<file path="src/rtl/ctrl_pkg.sv">
// Shared definitions for the multicycle control unit: FSM state encoding,
// RV32 opcode/funct7 constants, ALU operation codes and the instruction
// field layout. Imported by ctrl_alu_decode and multicycle_control_unit.
package ctrl_pkg;

  typedef enum logic [2:0] {
    ST_FETCH   = 3'd0,
    ST_DECODE  = 3'd1,
    ST_EXECUTE = 3'd2,
    ST_MEM     = 3'd3,
    ST_WB      = 3'd4,
    ST_TRAP    = 3'd5
  } state_e;

  localparam logic [6:0] OPC_OP     = 7'b0110011;
  localparam logic [6:0] OPC_OP_IMM = 7'b0010011;
  localparam logic [6:0] OPC_LOAD   = 7'b0000011;
  localparam logic [6:0] OPC_STORE  = 7'b0100011;
  localparam logic [6:0] OPC_BRANCH = 7'b1100011;

  localparam logic [6:0] F7_BASE   = 7'b0000000;
  localparam logic [6:0] F7_ALT    = 7'b0100000;
  localparam logic [6:0] F7_MULDIV = 7'b0000001;

  localparam int unsigned ALU_CODE_W = 5;
  typedef logic [ALU_CODE_W-1:0] alu_code_t;

  localparam alu_code_t ALU_ADD  = 5'h00;
  localparam alu_code_t ALU_SUB  = 5'h01;
  localparam alu_code_t ALU_SLL  = 5'h02;
  localparam alu_code_t ALU_SLT  = 5'h03;
  localparam alu_code_t ALU_SLTU = 5'h04;
  localparam alu_code_t ALU_XOR  = 5'h05;
  localparam alu_code_t ALU_SRL  = 5'h06;
  localparam alu_code_t ALU_SRA  = 5'h07;
  localparam alu_code_t ALU_OR   = 5'h08;
  localparam alu_code_t ALU_AND  = 5'h09;
  localparam alu_code_t ALU_MUL  = 5'h10; // MUL..REMU occupy 0x10-0x17

  // R-type instruction field layout (other formats reuse the same bit slots)
  typedef struct packed {
    logic [6:0] funct7;
    logic [4:0] rs2;
    logic [4:0] rs1;
    logic [2:0] funct3;
    logic [4:0] rd;
    logic [6:0] opcode;
  } instr_t;

  // Base integer ALU op from funct3; alt selects SUB/SRA
  function automatic alu_code_t base_alu_op(input logic [2:0] funct3, input logic alt);
    alu_code_t op;
    case (funct3)
      3'b000:  op = alt ? ALU_SUB : ALU_ADD;
      3'b001:  op = ALU_SLL;
      3'b010:  op = ALU_SLT;
      3'b011:  op = ALU_SLTU;
      3'b100:  op = ALU_XOR;
      3'b101:  op = alt ? ALU_SRA : ALU_SRL;
      3'b110:  op = ALU_OR;
      default: op = ALU_AND;
    endcase
    return op;
  endfunction

endpackage

</file>
<file path="src/rtl/ctrl_alu_decode.sv">
// Combinational instruction decoder: maps the instruction register to the
// ALU operation, the operand-B-immediate select and a legality flag.
// Optional feature macro: CTRL_RV32M_EN (accepts R-type funct7=0000001).
// Ports: ir (in, 32), alu_op (out, ALU_OP_W), alu_src_imm (out), legal (out).
module ctrl_alu_decode
  import ctrl_pkg::*;
#(
  parameter int unsigned ALU_OP_W = 5
) (
  input  logic [31:0]         ir,
  output logic [ALU_OP_W-1:0] alu_op,
  output logic                alu_src_imm,
  output logic                legal
);

  instr_t f;
  assign f = ir;

  // Register specifiers play no part in control decoding
  logic unused_regs;
  assign unused_regs = ^{f.rd, f.rs1, f.rs2};

  always_comb begin
    alu_op      = ALU_OP_W'(ALU_ADD);
    alu_src_imm = 1'b0;
    legal       = 1'b0;
    case (f.opcode)
      OPC_OP: begin
        if (f.funct7 == F7_BASE) begin
          legal  = 1'b1;
          alu_op = ALU_OP_W'(base_alu_op(f.funct3, 1'b0));
        end else if (f.funct7 == F7_ALT && (f.funct3 == 3'b000 || f.funct3 == 3'b101)) begin
          legal  = 1'b1;
          alu_op = ALU_OP_W'(base_alu_op(f.funct3, 1'b1));
        end
`ifdef CTRL_RV32M_EN
        else if (f.funct7 == F7_MULDIV) begin
          legal  = 1'b1;
          alu_op = ALU_OP_W'(ALU_MUL + alu_code_t'(f.funct3));
        end
`endif
      end
      // funct7[5] is an immediate bit for ADDI, so it only selects SRAI
      OPC_OP_IMM: begin
        legal       = 1'b1;
        alu_src_imm = 1'b1;
        alu_op      = ALU_OP_W'(base_alu_op(f.funct3, (f.funct3 == 3'b101) && f.funct7[5]));
      end
      OPC_LOAD, OPC_STORE: begin
        legal       = 1'b1;
        alu_src_imm = 1'b1;
      end
      OPC_BRANCH: begin
        legal  = 1'b1;
        alu_op = ALU_OP_W'(ALU_SUB);
      end
      default: ;
    endcase
  end

endmodule

</file>
<file path="src/rtl/multicycle_control_unit.sv">
// Multicycle RV32 control FSM: FETCH -> DECODE -> EXECUTE -> (MEM) -> (WB),
// with a sticky TRAP for illegal instructions and memory timeouts.
// Optional feature macro: CTRL_RV32M_EN (M-extension ops wait for alu_done).
// Ports: clk, rst_n; imem_req/imem_ready/imem_rdata instruction port;
// dmem_req/dmem_we/dmem_ready data port; alu_done; ir, alu_op, alu_src_imm,
// reg_write, pc_en, trap control outputs; state debug output.
module multicycle_control_unit
  import ctrl_pkg::*;
#(
  parameter int unsigned ALU_OP_W    = 5,
  parameter int unsigned MEM_TIMEOUT = 16
) (
  input  logic                clk,
  input  logic                rst_n,
  output logic                imem_req,
  input  logic                imem_ready,
  input  logic [31:0]         imem_rdata,
  output logic                dmem_req,
  output logic                dmem_we,
  input  logic                dmem_ready,
  input  logic                alu_done,
  output logic [31:0]         ir,
  output logic [ALU_OP_W-1:0] alu_op,
  output logic                alu_src_imm,
  output logic                reg_write,
  output logic                pc_en,
  output logic                trap,
  output logic [2:0]          state
);

  localparam int unsigned CNT_W = $clog2(MEM_TIMEOUT + 1);

  state_e              state_q, state_d;
  logic [31:0]         ir_q, ir_d;
  logic [CNT_W-1:0]    cnt_q, cnt_d;
  logic                imem_req_d, dmem_req_d, dmem_we_d, alu_src_imm_d;
  logic                reg_write_d, pc_en_q, pc_en_d, trap_d;
  logic [ALU_OP_W-1:0] alu_op_d;
  logic                store_done_c;

  logic [ALU_OP_W-1:0] dec_op;
  logic                dec_imm, dec_legal;

  ctrl_alu_decode #(.ALU_OP_W(ALU_OP_W)) u_dec (
    .ir          (ir_q),
    .alu_op      (dec_op),
    .alu_src_imm (dec_imm),
    .legal       (dec_legal)
  );

  logic is_load, is_store, is_branch;
  assign is_load   = (ir_q[6:0] == OPC_LOAD);
  assign is_store  = (ir_q[6:0] == OPC_STORE);
  assign is_branch = (ir_q[6:0] == OPC_BRANCH);

`ifdef CTRL_RV32M_EN
  logic is_mul;
  assign is_mul = (ir_q[6:0] == OPC_OP) && (ir_q[31:25] == F7_MULDIV);
`else
  logic unused_alu_done;
  assign unused_alu_done = alu_done;
`endif

  // Next state plus next values of the registered outputs
  always_comb begin
    state_d      = state_q;
    ir_d         = ir_q;
    cnt_d        = cnt_q;
    store_done_c = 1'b0;
    case (state_q)
      ST_FETCH: begin
        if (imem_req) begin
          if (imem_ready) begin
            ir_d    = imem_rdata;
            state_d = ST_DECODE;
          end else begin
            cnt_d = cnt_q + CNT_W'(1);
            if (cnt_d == CNT_W'(MEM_TIMEOUT)) state_d = ST_TRAP;
          end
        end
      end
      ST_DECODE: state_d = dec_legal ? ST_EXECUTE : ST_TRAP;
      ST_EXECUTE: begin
        if (is_load || is_store) state_d = ST_MEM;
        else if (is_branch)      state_d = ST_FETCH;
`ifdef CTRL_RV32M_EN
        else if (!is_mul || alu_done) state_d = ST_WB;
`else
        else                     state_d = ST_WB;
`endif
      end
      ST_MEM: begin
        if (dmem_req) begin
          if (dmem_ready) begin
            store_done_c = is_store;
            state_d      = is_store ? ST_FETCH : ST_WB;
          end else begin
            cnt_d = cnt_q + CNT_W'(1);
            if (cnt_d == CNT_W'(MEM_TIMEOUT)) state_d = ST_TRAP;
          end
        end
      end
      ST_WB:   state_d = ST_FETCH;
      ST_TRAP: state_d = ST_TRAP;
      default: state_d = ST_TRAP;
    endcase

    if (state_d != state_q) cnt_d = '0;

    imem_req_d    = (state_d == ST_FETCH);
    dmem_req_d    = (state_d == ST_MEM);
    dmem_we_d     = (state_d == ST_MEM) && is_store;
    reg_write_d   = (state_d == ST_WB);
    trap_d        = (state_d == ST_TRAP);
    // Branch PC strobe covers its single EXECUTE cycle
    pc_en_d       = (state_d == ST_WB) ||
                    ((state_q == ST_DECODE) && (state_d == ST_EXECUTE) && is_branch);
    alu_op_d      = ALU_OP_W'(ALU_ADD);
    alu_src_imm_d = 1'b0;
    if (state_d == ST_EXECUTE || state_d == ST_MEM || state_d == ST_WB) begin
      alu_op_d      = dec_op;
      alu_src_imm_d = dec_imm;
    end
  end

  // State and registered outputs
  always_ff @(posedge clk or negedge rst_n) begin
    if (!rst_n) begin
      state_q     <= ST_FETCH;
      ir_q        <= '0;
      cnt_q       <= '0;
      imem_req    <= 1'b0;
      dmem_req    <= 1'b0;
      dmem_we     <= 1'b0;
      alu_op      <= '0;
      alu_src_imm <= 1'b0;
      reg_write   <= 1'b0;
      pc_en_q     <= 1'b0;
      trap        <= 1'b0;
    end else begin
      state_q     <= state_d;
      ir_q        <= ir_d;
      cnt_q       <= cnt_d;
      imem_req    <= imem_req_d;
      dmem_req    <= dmem_req_d;
      dmem_we     <= dmem_we_d;
      alu_op      <= alu_op_d;
      alu_src_imm <= alu_src_imm_d;
      reg_write   <= reg_write_d;
      pc_en_q     <= pc_en_d;
      trap        <= trap_d;
    end
  end

  // A store retires in the cycle dmem_ready arrives, so that strobe is combinational
  assign pc_en = pc_en_q | store_done_c;
  assign ir    = ir_q;
  assign state = state_q;

endmodule

</file>
<file path="config.mk">
export PLATFORM = ihp-sg13g2
export DESIGN_NAME = multicycle_control_unit
export DESIGN_NICKNAME = d
export VERILOG_FILES = /design/src/rtl/ctrl_pkg.sv /design/src/rtl/ctrl_alu_decode.sv /design/src/rtl/multicycle_control_unit.sv
export SDC_FILE = /design/constraint.sdc
export NUM_CORES = 1
export LEC_CHECK = 0
export BUFFER_PORTS_ARGS = -buffer_cell sg13g2_buf_2
export CORE_MARGIN = 20
export CORE_UTILIZATION = 40
export DETAILED_ROUTE_END_ITERATION = 10
export PLACE_DENSITY = 0.69
export SLEW_MARGIN = 20
export SYNTH_ARGS = -nofsm -noshare
export SYNTH_HDL_FRONTEND = slang
export SYNTH_SLANG_ARGS = --single-unit
</file>
<file path="constraint.sdc">
create_clock -name clk -period 2.3 [get_ports clk]
set_clock_uncertainty 0.2 [all_clocks]
set_input_delay 0.23 -clock clk [delete_from_list [all_inputs] [get_ports clk]]
set_output_delay 0.23 -clock clk [all_outputs]
set_load 0.01 [all_outputs]
</file>
== Word level (Yosys, flattened, before mapping) ==
Cells that the tools add are included.
Word-level totals
  input bits: 37
  logic and storage cells: 91
  register bits after elaboration: 52
  output and inout bits: 47
Cells by class
  reductions and logical operators: 19
  $add $sub $neg: 1
  equality and inequality tests: 26
  multiplexer cells: 33
  bitwise gates (word level): 1
Operators with widths (number)
  one-hot mux 4 bit (7 select lines): 2
  2-to-1 mux 5 bit: 8
  one-hot mux 5 bit (7 select lines): 1
  2-to-1 mux 3 bit: 9
  equality test 7 x 6 -> 1 bit, second input constant: 3
  equality test 3 x 2 -> 1 bit, second input constant: 6
  equality test 3 bit, second input constant: 6
  one-hot mux 3 bit (5 select lines): 1
  one-hot mux 5 bit (3 select lines): 1
  inequality test 3 bit, second input constant: 4
  one-hot mux 5 bit (2 select lines): 1
  logical NOT 3 bit: 3
  2-to-1 mux 1 bit: 9
  equality test 7 x 2 -> 1 bit, second input constant: 1
  equality test 7 x 5 -> 1 bit, second input constant: 1
  equality test 7 bit, second input constant: 1
  logical NOT 7 bit: 1
  equality test 3 x 1 -> 1 bit, second input constant: 2
  adder 5 x 1 -> 5 bit, second input constant: 1
  equality test 5 bit, second input constant: 1
  logical AND 1 bit: 5
  logical OR 1 bit: 5
  AND reduction 5 bit: 1
  OR reduction 4 bit: 1
  other kinds (6): 6

== Logic depth before layout (Yosys ltp) ==
Gate-level depths: netlist of run 1.
  word-level depth: 12
  depth in mapped cells: 8
  depth with buffers taken out: 7

== Modules after synthesis ==
Synthesis of run 1 repeated with hierarchy kept, for this count alone.
Second synthesis, totals
  cells, all modules: 250
  area total of the unflattened synthesis: 4724.6 µm²
By module, submodules not included
  multicycle_control_unit: seq. area each 2547.4 µm², cells each 211, area each 4343.6 µm², times used 1
  ctrl_alu_decode: seq. area each 0.0 µm², cells each 39, area each 381.0 µm², times used 1

== Worst setup path after synthesis of run 1 ==
OpenSTA, ideal clock, no wires.
  path kind: register to register
  start: register state_q[2] (netlist: state[2])
  end: register alu_op[2]
  data arrival time: 1.130 ns
  slack: 0.831 ns
  setup time: 0.139 ns
  required time: 1.961 ns
  buffers on the path: 1
  stages on the path, launching flop included: 8
  path through: dfrbpq_1 -> buf_8 -> or2_1 -> nor4_2 -> a22oi_1 -> o21ai_1 -> o21ai_1 -> a221oi_1
On the way
  cells in the longest elaborated chain, start to end: 8
Ends and longest elaborated chain
  from (decl): line multicycle_control_unit.sv:33  | state_e state_q, state_d;
  from (signal assigned): line multicycle_control_unit.sv:141  | state_q <= state_d;
  2-to-1 mux 3 bit: line multicycle_control_unit.sv:78, multicycle_control_unit.sv:99
  2-to-1 mux 3 bit, on equally long branches: line multicycle_control_unit.sv:94, multicycle_control_unit.sv:73
  2-to-1 mux 3 bit, on equally long branches: line multicycle_control_unit.sv:93, multicycle_control_unit.sv:72
  one-hot mux 3 bit (5 select lines) *: line multicycle_control_unit.sv:70  | case (state_q)
  equality test 3 x 2 -> 1 bit: line multicycle_control_unit.sv:120  | if (state_d == ST_EXECUTE || state_d == ST_MEM || state_d == ST_WB) begin
  logical OR 1 bit: line multicycle_control_unit.sv:120
  logical OR 1 bit *: line multicycle_control_unit.sv:120
  2-to-1 mux 5 bit *: line multicycle_control_unit.sv:120
  net alu_op_d[2]: line multicycle_control_unit.sv:38  | logic [ALU_OP_W-1:0] alu_op_d;
  to (signal assigned): line multicycle_control_unit.sv:147  | alu_op <= alu_op_d;
  to (decl): line multicycle_control_unit.sv:23  | output logic [ALU_OP_W-1:0] alu_op,
Mark *: on every way through the listed nets, which the timed path passes. The rest lies on a longest branch.
A chain may end at the register's enable or synchronous reset.

== Worst setup path after layout of run 1 ==
  start: register ir_q[6] (netlist: ir[6])
  end: register alu_op[2]
On the way
  cells in the longest elaborated chain, start to end: 9
Ends and longest elaborated chain
  from (decl): line multicycle_control_unit.sv:34  | logic [31:0] ir_q, ir_d;
  from (signal assigned): line multicycle_control_unit.sv:142  | ir_q <= ir_d;
  equality test 7 x 2 -> 1 bit, or another cell as far along: line ctrl_alu_decode.sv:27, multicycle_control_unit.sv:52
  OR reduction 4 bit (no line) / 2-to-1 mux 3 bit (equally long branches)
  one-hot mux 1 bit (2 select lines) / 2-to-1 mux 3 bit (equally long branches): line ctrl_alu_decode.sv:27, multicycle_control_unit.sv:94
  2-to-1 mux 3 bit, on equally long branches: line multicycle_control_unit.sv:82, multicycle_control_unit.sv:93
  one-hot mux 3 bit (5 select lines): line multicycle_control_unit.sv:70
  equality test 3 x 2 -> 1 bit: line multicycle_control_unit.sv:120
  logical OR 1 bit (2 in series): line multicycle_control_unit.sv:120
  2-to-1 mux 5 bit *: line multicycle_control_unit.sv:120
  net alu_op_d[2]: line multicycle_control_unit.sv:38
Marks and branches as above.

==> results.md, run 1 <==
* Worst Setup Slack, final at 0.538 ns
* Core area at 10,700 µm²
* Sink Count at 51
* Routability cong. at 0.547
* CP Launch Type: flip-flop
* IO Pins at 84
* DRT iter0 DRCs at 90
* Row count at 27
* Crit Path Class: reg2reg
* GRT Util Overall at 5.95%
* Min Tclk post-route at 1.76 ns
* Critical path startpoint: ir[6]
* Syn Std Cell Area at 4420 µm²
* Hold slack at 0.0222 ns
* Pleak at 0.337 µW
* Routed Metal2 length at 5080 µm
* Final Net Count at 390
* Antenna viol nets, final at 0
* CTS buffer count at 9
* CTS max path bufs at 2
* Int Power at 1380 µW
* Worst path cell trace: buf_1 -> nor2b_1 -> nand4_1 -> a22oi_1 -> o21ai_1 -> o21ai_1 -> a221oi_1
* Ys Warns at 1
* Combinational Power Share at 4.4%
* First-pass GRT wire length at 13,900 µm
* I/O Buffers at 81
* Final Core Density at 55.1%
* Congestion Overflow GR at 0
* CTS tree: done
* Status: complete, no violations
* Final setup viols at 0
* Switching Share at 13.2%
* CP Data Required Time at 2.19 ns
* Root buffer cell: buf_4
* Pin count of the biggest net entering global routing at 9
* WL Metal4 at 32 µm
* Worst skew pair latency at 0.23 ns
* HP Class: in2async
* Worst-case reg-to-reg path depth at 7
* Setup TNS at 0 ns
* Vias per inst at 5.56
* Die area at 21,100 µm²
* Final Cycle Share at 76.6%
* Critical Path End Type: flip-flop
* Pwr dens at 271 nW/µm²
* Syn_area_per_cell at 20.2 µm²
* Yosys top cell area share at 56.5%
* Net switching power at 210 µW
* Syn-to-layout area delta at 33.0%
* DRC at 0
* Initial antenna violation count at 0
* Crit path DAT at 1.65 ns
* Synth area leader: dfrbpq_1
* Tightest Pin Transition at 0.525 ns
* Die W at 145 µm
* Vias at 1,979
* Final slew viol count at 0
* Synth Net Count at 256
* Part of the power in registers at 74.4%
* Via count of the first global-routing pass at 2,145
* Die H at 145 µm
* Diode count at 0
* Final hold violation count at 0
* H-tree levels at 3
* Slowest-stage cell, CP: o21ai_1
* Synth area leaders: dfrbpq_1, mux2_1, nand2b_1, nor4_2, xnor2_1
* MaxCap Viol Count at 0
* Synth Register Bits at 51
* Layout cell share with drive strength beyond 1 at 28.7%
* Pre-CTS setup slack at 0.557 ns
* RSZ-0062 raised after global routing: false
* Clk pin slew, worst setup/hold paths at 0.05 ns
* CTS resizes at 0
* Max rail drop VDD at 3.33 mV
* Critical R2R Launch: ir[6]
* Ys flop type: dfrbpq_1
* Pre-antenna DRT Iters at 4
* Wirelength per Cell at 25.4 µm
* Post-synthesis sequential area ratio at 56.5%
* Clock share of power at 21.2%
* N_taps at 0
* CP max stage delay at 0.31 ns
* Starting Density at 41.4%
* Syn Inst Count at 219
* Fmax at 567 MHz
* WL Metal3 at 3940 µm
* CP max FO at 7
* Post-detailed-routing wire length at 9060 µm
* Final HPWL DP at 6850 µm
* Worst path most repeated cell: o21ai_1
* Max-slew headroom at 79.1%
* Max-fanout violation count at 0
* Yosys cell types at 34
## worst max-delay path, delay by kind of cell, from the launching register on
kind / cells / cell delay, ns
buffers and inverters: 1 / 0.13
and+or+nand+nor: 2 / 0.30
DFF: 1 / 0.22
AOI/OAI and AO/OA: 4 / 0.76
## Yosys cell counts, drive strengths merged, types with 5 or more instances
cell,n
nor4,5
inv,14
nand2b,10
a21oi,8
o21ai,8
mux2,32
nor2,11
dfrbpq,51
nand3,7
a22oi,5
nand4,5
nand2,12
nand3b,5
and2,9
nor3,6
xnor2,6
buf,8
## final timing paths
| kind | endpoint | slack (ns) |
|---|---|---|
| max in group asynchronous | cnt_q[1] | 1.37 |
| worst min register to register | ir[18] | 0.12 |
| worst max register to register | alu_op[2] | 0.54 |
| min in group clk | ir[18] | 0.12 |
| worst min-delay path | ir[18] | 0.02 |
| worst max-delay path | alu_op[2] | 0.54 |
## kinds of logic (layout without fill, tap and decap cells)
kind of cell / Yosys count / after routing / synth area share (%)
compound gates: 26 / 26 / 6.23
xor+xnor: 7 / 7 / 2.30
buf+inv: 22 / 159 / 3.73
flops: 51 / 51 / 56.5
mux: 32 / 32 / 13.2
other cells: 1 / 1 / 0.164
simple gates: 80 / 80 / 17.9
## stage by stage
stage / total power (µW) / std cells / instance area [µm²]
after global placement: 1240 / 310 / 5200
after detailed placement: 1240 / 310 / 5200
after floorplan: 1210 / 219 / 4420
after CTS: 1610 / 356 / 5880
final: 1590 / 356 / 5880
after global routing: 1640 / 356 / 5880
## timing repair
item / in CTS / in global routing
hold buffers: 32 / 0
hold endpoints to repair: 32 / 0
setup buffers: 0 / 0
## power groups by stage
stage / Sequential, µW / Clock (µW) / Combinational [µW]
6_report: 1190 / 338 / 70.3
5_1_grt: 1180 / 379 / 74.6
4_1_cts: 1190 / 351 / 69.2
3_5_place_dp: 1200 / 0 / 36.0
3_3_place_gp: 1200 / 0 / 35.4
2_1_floorplan: 1200 / 0 / 2.19
## sequential cells by signal, summed over array words and instances (netlist names), 3 cells and up
name and cells:
cnt_q 5, alu_op 4, state 3, ir 32
## layout by cell type (no fill, tap or decap)
cell type	instances
nor4_2	4
or2_1	2
nor4_1	1
nand2_2	1
and3_1	1
a22oi_1	5
xor2_1	1
tielo	1
a21oi_1	7
a221oi_1	4
nor3_2	1
nor2_2	1
mux2_1	31
a21o_1	1
dfrbpq_1	51
nor3_1	5
a21oi_2	1
buf_2	82
nand4_1	5
mux2_2	1
buf_1	17
or2_2	2
inv_1	19
xnor2_1	6
nand2b_1	10
nor2_1	10
and2_1	9
dlygate4sd3_1	32
nor2b_1	4
nand3b_1	5
o21ai_1	8
nand2_1	11
nand3_1	7
buf_4	9
or4_1	1
## final cells by class
cell class,count,area (µm²)
Multi-Input combinational cell,145,1750
Fill cell,586,4800
Timing Repair Buffer,131,1390
Tie cell,1,7.26
Inverter,14,76.2
Sequential cell,51,2500
Clock buffer,9,131
Clock inverter,5,27.2
## routing by layer
layer / part of all wire (%) / GRT usage [%] / up-vias
Metal2: 56 / 14.9 / 889
Metal3: 44 / 9.51 / 14
Metal4: 0.35 / 0 / 0
Metal1: - / - / 1076
Metal5: 0 / 0 / -
No activity file was read; power rests on OpenSTA's default activity.
==> run 2, diff against run 1 <==
Clock period 2.3 ns to 1.8 ns, I/O delays scaled along.
==> run 2 against run 1 <==
Fmax rose by 6.6%. Worst setup slack lost 0.39 ns. Largest cell class unchanged. Sequential share of layout area shrank 0.49 points. Clock-buffer cell count unchanged. Via count is 0.91% higher. Global-route usage shrank 0.090 points. Final cell count increased by 2.2%. Sequential cell count stayed put. Design area grew 1.2%. Non-clock buffer count rose by 8. Critical path depth did not move. Combinational power rose by 31%.
==> results.md, run 2 (same netlist as run 1, synthesis figures left out) <==
* Final hold violation count at 0 (unchanged)
* GRT Util Overall at 5.86% (-0.090 points)
* Wirelength per Cell at 25.0 µm (-1.6%)
* DRT iter0 DRCs at 40 (-56%)
* Critical R2R Launch: cnt_q[1]
* N_taps at 0 (unchanged)
* DRC at 0 (unchanged)
* Congestion Overflow GR at 0 (unchanged)
* Layout cell share with drive strength beyond 1 at 28.3% (-0.35 points)
* RSZ-0062 raised after global routing: false
* Max-fanout violation count at 0 (unchanged)
* Hold slack at 0.120 ns (+0.0981 ns)
* Vias at 1,997 (+0.91%)
* Via count of the first global-routing pass at 2,107 (-1.8%)
* CP Launch Type: flip-flop
* Max-slew headroom at 86.5% (+7.4 points)
* Setup TNS at 0 ns (unchanged)
* Initial antenna violation count at 0 (unchanged)
* Tightest Pin Transition at 0.339 ns (-0.185 ns)
* Die area at 21,100 µm² (unchanged)
* Max rail drop VDD at 3.96 mV (+19%)
* Tot Pwr at 2030 µW (+28%)
* Sink Count at 51 (unchanged)
* Die H at 145 µm (unchanged)
* Hold Crit Endpoint: ir[9]
* Crit Path Class: reg2reg
* Critical Path End Type: flip-flop
* First-pass GRT wire length at 13,800 µm (-1.3%)
* IO Pins at 84 (unchanged)
* Pleak at 0.338 µW (+0.37%)
* Antenna viol nets, final at 0 (unchanged)
* Post-detailed-routing wire length at 9120 µm (+0.64%)
* Final HPWL DP at 6980 µm (+1.8%)
* CTS resizes at 0 (unchanged)
* Worst-case reg-to-reg path depth at 7 (unchanged)
* Final Cycle Share at 91.9% (+15 points)
* WL Metal3 at 3930 µm (-0.43%)
* Root buffer cell: buf_4
* Starting Density at 41.4% (unchanged)
* CTS buffer count at 9 (unchanged)
* H-tree levels at 3 (unchanged)
* CTS tree: done
* Max reg flops at 32 (unchanged)
* Routed Metal2 length at 5120 µm (+0.67%)
* Reg-to-reg slack, setup at 0.15 ns (-0.39 ns)
* Core area at 10,700 µm² (unchanged)
* Pre-antenna DRT Iters at 4 (unchanged)
* HP Class: reg2reg
* Crit path DAT at 1.54 ns (-0.11 ns)
* I/O Buffers at 81 (unchanged)
* Die W at 145 µm (unchanged)
* Worst skew pair latency at 0.23 ns (about the same)
* Syn-to-layout area delta at 34.6%
* Pwr dens at 342 nW/µm² (+26%)
* Final Net Count at 398 (+2.1%)
* Fillers at 568 (-3.1%)
* Status: complete, no violations
* Routability cong. at 0.547 (about the same)
* Pin count of the biggest net entering global routing at 9 (unchanged)
* WL Metal4 at 73 µm (+130%)
* Most common cell after layout, fill and taps aside: buf_2
* Clk pin slew, worst setup/hold paths at 0.05 ns (about the same)
* Commonest non-fill, non-tap cells in the layout: buf_2, dfrbpq_1, dlygate4sd3_1, mux2_1, buf_1
* Final setup viols at 0 (unchanged)
* Worst Setup Slack, final at 0.147 ns (-0.391 ns)
* CP Data Required Time at 1.69 ns (-0.50 ns)
* Worst reg2reg path endpoint: alu_op[2]
* Final Core Density at 55.7% (+0.65 points)
* Min-delay src: ir[9]
* Pre-CTS setup slack at 0.175 ns (-0.382 ns)
* Min Tclk post-route at 1.65 ns (-0.109 ns)
* Row count at 27 (unchanged)
* CTS max path bufs at 2 (unchanged)
* CP max FO at 7 (unchanged)
* Fmax at 605 MHz (+6.6%)
* Final slew viol count at 0 (unchanged)
* Vias per inst at 5.49 (-1.3%)
* Hold Path Stages at 1
* MaxCap Viol Count at 0 (unchanged)
* Diode count at 0 (unchanged)
-- run 2: metal layers --
layer / part of all wire (%) / global-route usage, %
Metal4: 0.80 / 0
Metal3: 43 / 9.07
Metal2: 56 / 15.1
Metal5: 0 / 0
-- run 2: repair_timing --
item,4_1_cts,5_1_grt
setup buffers,0,0
endpoints found under the hold margin,34,0
hold buffers,33,0
-- run 2: critical path, stage by stage (launching register included) --
cell	delay [ns]
dfrbpq_1	0.22
nand3_1	0.18
nor4_2	0.20
a22oi_1	0.13
o21ai_1	0.19
o21ai_1	0.09
buf_1	0.14
a221oi_1	0.16
-- run 2: worst max path at each step --
stage | startpoint | cells past startpoint | slack [ns] | end
after floorplan | state[2] | 7 | 0.33 | alu_op[2]
after global placement | ir[5] | 7 | 0.20 | alu_op[2]
after detailed placement | ir[5] | 7 | 0.17 | alu_op[2]
after CTS | cnt_q[1] | 7 | 0.16 | alu_op[2]
after global routing | ir[5] | 7 | 0.02 | alu_op[2]
final | cnt_q[1] | 7 | 0.15 | alu_op[2]
-- run 2: metrics by stage --
step | cells | cell area [µm²]
after floorplan | 219 | 4420
after global placement | 317 | 5250
after detailed placement | 317 | 5250
after CTS | 364 | 5950
after global routing | 364 | 5950
final | 364 | 5950
-- run 2: area by class of cell --
cell class	instances	area (µm²)	area share, %
Timing Repair Buffer	139	1460	24.5
Tie cell	1	7.26	0.122
Sequential cell	51	2500	42.0
Clock inverter	5	27.2	0.457
Inverter	14	76.2	1.28
Multi-Input combinational cell	145	1750	29.4
Clock buffer	9	131	2.20
-- run 2: power breakdown --
| group | switching [µW] | total (µW) | internal, µW |
|---|---|---|---|
| clock | 234 | 426 | 193 |
| sequential | 0 | 1520 | 1520 |
| combinational | 29.8 | 92.2 | 62.3 |
==> run 3, diff against run 2 <==
Settings changed: REMOVE_ABC_BUFFERS from default to 1, SYNTH_HIERARCHICAL from default to 1.
==> run 3 against run 2 <==
Largest power group unchanged. Largest cell class unchanged. Total power grew 1.5%. Core utilization shrank 0.16 points. Sequential power is essentially flat.
==> results.md, run 3 <==
* Status: complete, no violations
* Commonest non-fill, non-tap cells in the layout: buf_2, dfrbpq_1, buf_1, mux2_1, dlygate4sd3_1
* Critical Path End Type: flip-flop
* Max-fanout violation count at 0 (unchanged)
* Die area at 22,100 µm² (+4.9%)
* Placement Cell Area at 5610 µm² (+6.8%)
* Clock share of power at 20.6% (-0.4 points)
* GRT Util Overall at 6.62% (+0.76 points)
* Switching Share at 12.9% (-0.046 points)
* Final HPWL DP at 7800 µm (+12%)
* Pleak at 0.361 µW (+6.7%)
* Layout cell share with drive strength beyond 1 at 26.8% (-1.4 points)
* Part of the power in registers at 74.9% (+0.4 points)
* Tightest Pin Transition at 0.360 ns (+0.0211 ns)
* Int Power at 1800 µW (+1.5%)
* Ys Warns at 4 (+3)
* N_taps at 0 (unchanged)
* CTS max path bufs at 2 (unchanged)
* First-pass GRT wire length at 16,300 µm (+18%)
* CP max FO at 7 (unchanged)
* CTS tree: done
* DRC at 0 (unchanged)
* Sink Count at 52 (+2.0%)
* Fmax at 577 MHz (-4.5%)
* Max rail drop VDD at 5.68 mV (+44%)
* Non-filler cells in the finished layout at 406 (+12%)
* Vias at 2,310 (+16%)
* CTS buffer count at 9 (unchanged)
* Via count of the first global-routing pass at 2,447 (+16%)
* Syn Inst Count at 250 (+14%)
* Post-synthesis sequential area ratio at 53.9% (-2.6 points)
* Antenna viol nets, final at 0 (unchanged)
* Synth Register Bits at 52 (+2.0%)
* Critical path startpoint: ir[26]
* Wirelength per Cell at 26.3 µm (+5.2%)
* Tot Pwr at 2060 µW (+1.5%)
* Yosys cell types at 36 (+5.9%)
* Min Tclk post-route at 1.73 ns (+0.0783 ns)
* Final slew viol count at 0 (unchanged)
* Syn Std Cell Area at 4720 µm² (+6.9%)
* Post-detailed-routing wire length at 10,700 µm (+17%)
* Syn_area_per_cell at 18.9 µm² (-6.4%)
* Final Cycle Share at 96.2% (+4.3 points)
* Ys flop type: dfrbpq_1
* Syn-to-layout area delta at 35.0%
* H-tree levels at 3 (unchanged)
* Net switching power at 266 µW (+1.1%)
* Routability cong. at 0.586 (+7.1%)
* IO Pins at 84 (unchanged)
* Root buffer cell: buf_4
* Crit Path Class: reg2reg
* Die W at 149 µm (+2.4%)
* Top-count cell post-synth: dfrbpq_1
* Pin count of the biggest net entering global routing at 9 (unchanged)
* DRT iter0 DRCs at 141 (+250%)
* CP Data Required Time at 1.72 ns (+0.03 ns)
* Synth area leader: dfrbpq_1
* Crit path DAT at 1.65 ns (+0.11 ns)
* Reg-to-reg slack, setup at 0.07 ns (-0.08 ns)
* Final hold violation count at 0 (unchanged)
* Final Net Count at 441 (+11%)
* Vias per inst at 5.69 (+3.7%)
* Final Core Density at 55.5% (-0.16 points)
* Worst-case reg-to-reg path depth at 10 (+3)
* Worst reg2reg path endpoint: alu_op[3]
* RSZ-0062 raised after global routing: true
* Diode count at 0 (unchanged)
* Die H at 149 µm (+2.4%)
* Starting Density at 41.2% (-0.25 points)
* Setup TNS at 0 ns (unchanged)
* Final setup viols at 0 (unchanged)
* Row count at 28 (+3.7%)
* Total placed cells including tap cells at 355 (+12%)
* CP Launch Type: flip-flop
* Critical R2R Launch: ir[26]
* Congestion Overflow GR at 0 (unchanged)
* Synth top cells by count: dfrbpq_1, mux2_1, nor3_1
* Most common cell after layout, fill and taps aside: buf_2
* Yosys top cell area share at 53.9% (-2.6 points)
* Combinational Power Share at 4.5% (about the same)
* Clk pin slew, worst setup/hold paths at 0.05 ns (about the same)
* Critical Path End: alu_op[3]
* Fillers at 625 (+10%)
* Max-slew headroom at 85.6% (-0.84 points)
* MaxCap Viol Count at 0 (unchanged)
* Pre-antenna DRT Iters at 4 (unchanged)
* Max reg flops at 32 (unchanged)
* Finished Cell Area at 6380 µm² (+7.2%)
* HP Class: reg2reg
* Initial antenna violation count at 0 (unchanged)
* Worst skew pair latency at 0.23 ns (about the same)
* Pwr dens at 324 nW/µm² (-5.4%)
* Core area at 11,500 µm² (+7.5%)
* Synth area leaders: dfrbpq_1, mux2_1, nor3_1, nor2_1, o21ai_1
* I/O Buffers at 82 (+1.2%)
-- run 3: cell types whose count changed after synthesis, moves of 3 or more --
| cell | delta |
|---|---|
| nand3b_1 | -4 |
| nor4_2 | -3 |
| buf_2 | +6 |
| nor2_1 | +9 |
| a21o_1 | +6 |
| nand2_1 | -3 |
| nor2b_1 | +3 |
| nor3_1 | +15 |
| o21ai_1 | +3 |
-- run 3: power by group through the flow --
stage	combinational (µW)	sequential [µW]	clock, µW
after floorplan	1.26	1570	0
after global placement	44.6	1570	0
after detailed placement	45.9	1570	0
after CTS	89.6	1550	437
after global routing	98.4	1540	479
final	92.3	1550	426
-- run 3: layout make-up --
type,count,area (µm²),share of cell area [%]
Clock buffer,9,131,2.05
Tie cell,1,7.26,0.114
Clock inverter,4,21.8,0.341
Timing Repair Buffer,155,1600,25.1
Inverter,15,87.1,1.37
Sequential cell,52,2550,40.0
Multi-Input combinational cell,170,1980,31.0
-- run 3: worst min-delay path by stage --
stage	endpoint	slack [ns]	from	depth (start not counted)
final	ir[8]	0.12	ir[8]	1
after detailed placement	ir[8]	0.11	ir[8]	1
after floorplan	alu_op[0]	0.08	rst_n	0
after global placement	ir[10]	0.11	ir[10]	1
after CTS	imem_req	0.1	imem_ready	4
after global routing	ir[24]	0.14	ir[24]	1
-- run 3: worst max-delay path, stage by stage (launching register included) --
cell and delay (ns):
dfrbpq_2 0.20, or4_1 0.23, nor3_2 0.08, nand4_1 0.13, nand3_1 0.12, inv_1 0.05
a22oi_1 0.12, a21oi_2 0.12, buf_8 0.11, nor3_1 0.12, a21o_1 0.14
-- run 3: what timing repair did --
item                                    4_1_cts  5_1_grt
resized for setup                             0        7
endpoints found under the setup margin        0       15
setup buffers                                 0        5
hold buffers                                 33        0
hold endpoints to repair                     36        0
-- run 3: kinds of logic (layout without fill, tap and decap cells) --
family	count (synthesis)	after routing	synth area share [%]
other	1	1	0.154
AND/OR/NAND/NOR	100	100	19.9
XOR/XNOR	6	6	1.84
AO/OA/AOI/OAI	31	31	7.18
multiplexers	33	33	12.7
buffers and inverters	27	183	4.38
flip-flops	52	52	53.9
-- run 3: per-layer routing --
layer / part of all wire (%) / GRT usage [%] / wire (µm)
Metal5: 0.23 / 0 / 25
Metal4: 2.8 / 0 / 301
Metal3: 44 / 10.5 / 4710
Metal2: 53 / 16.8 / 5660
-- run 3: stage by stage --
step	hold WS [ns]	worst slack (ns)
after CTS	0.0962	0.00866
after detailed placement	0.112	0.0225
after global routing	0.136	-0.00777
after global placement	0.110	0.0878
after floorplan	0.0770	-0.243
final	0.125	0.0684
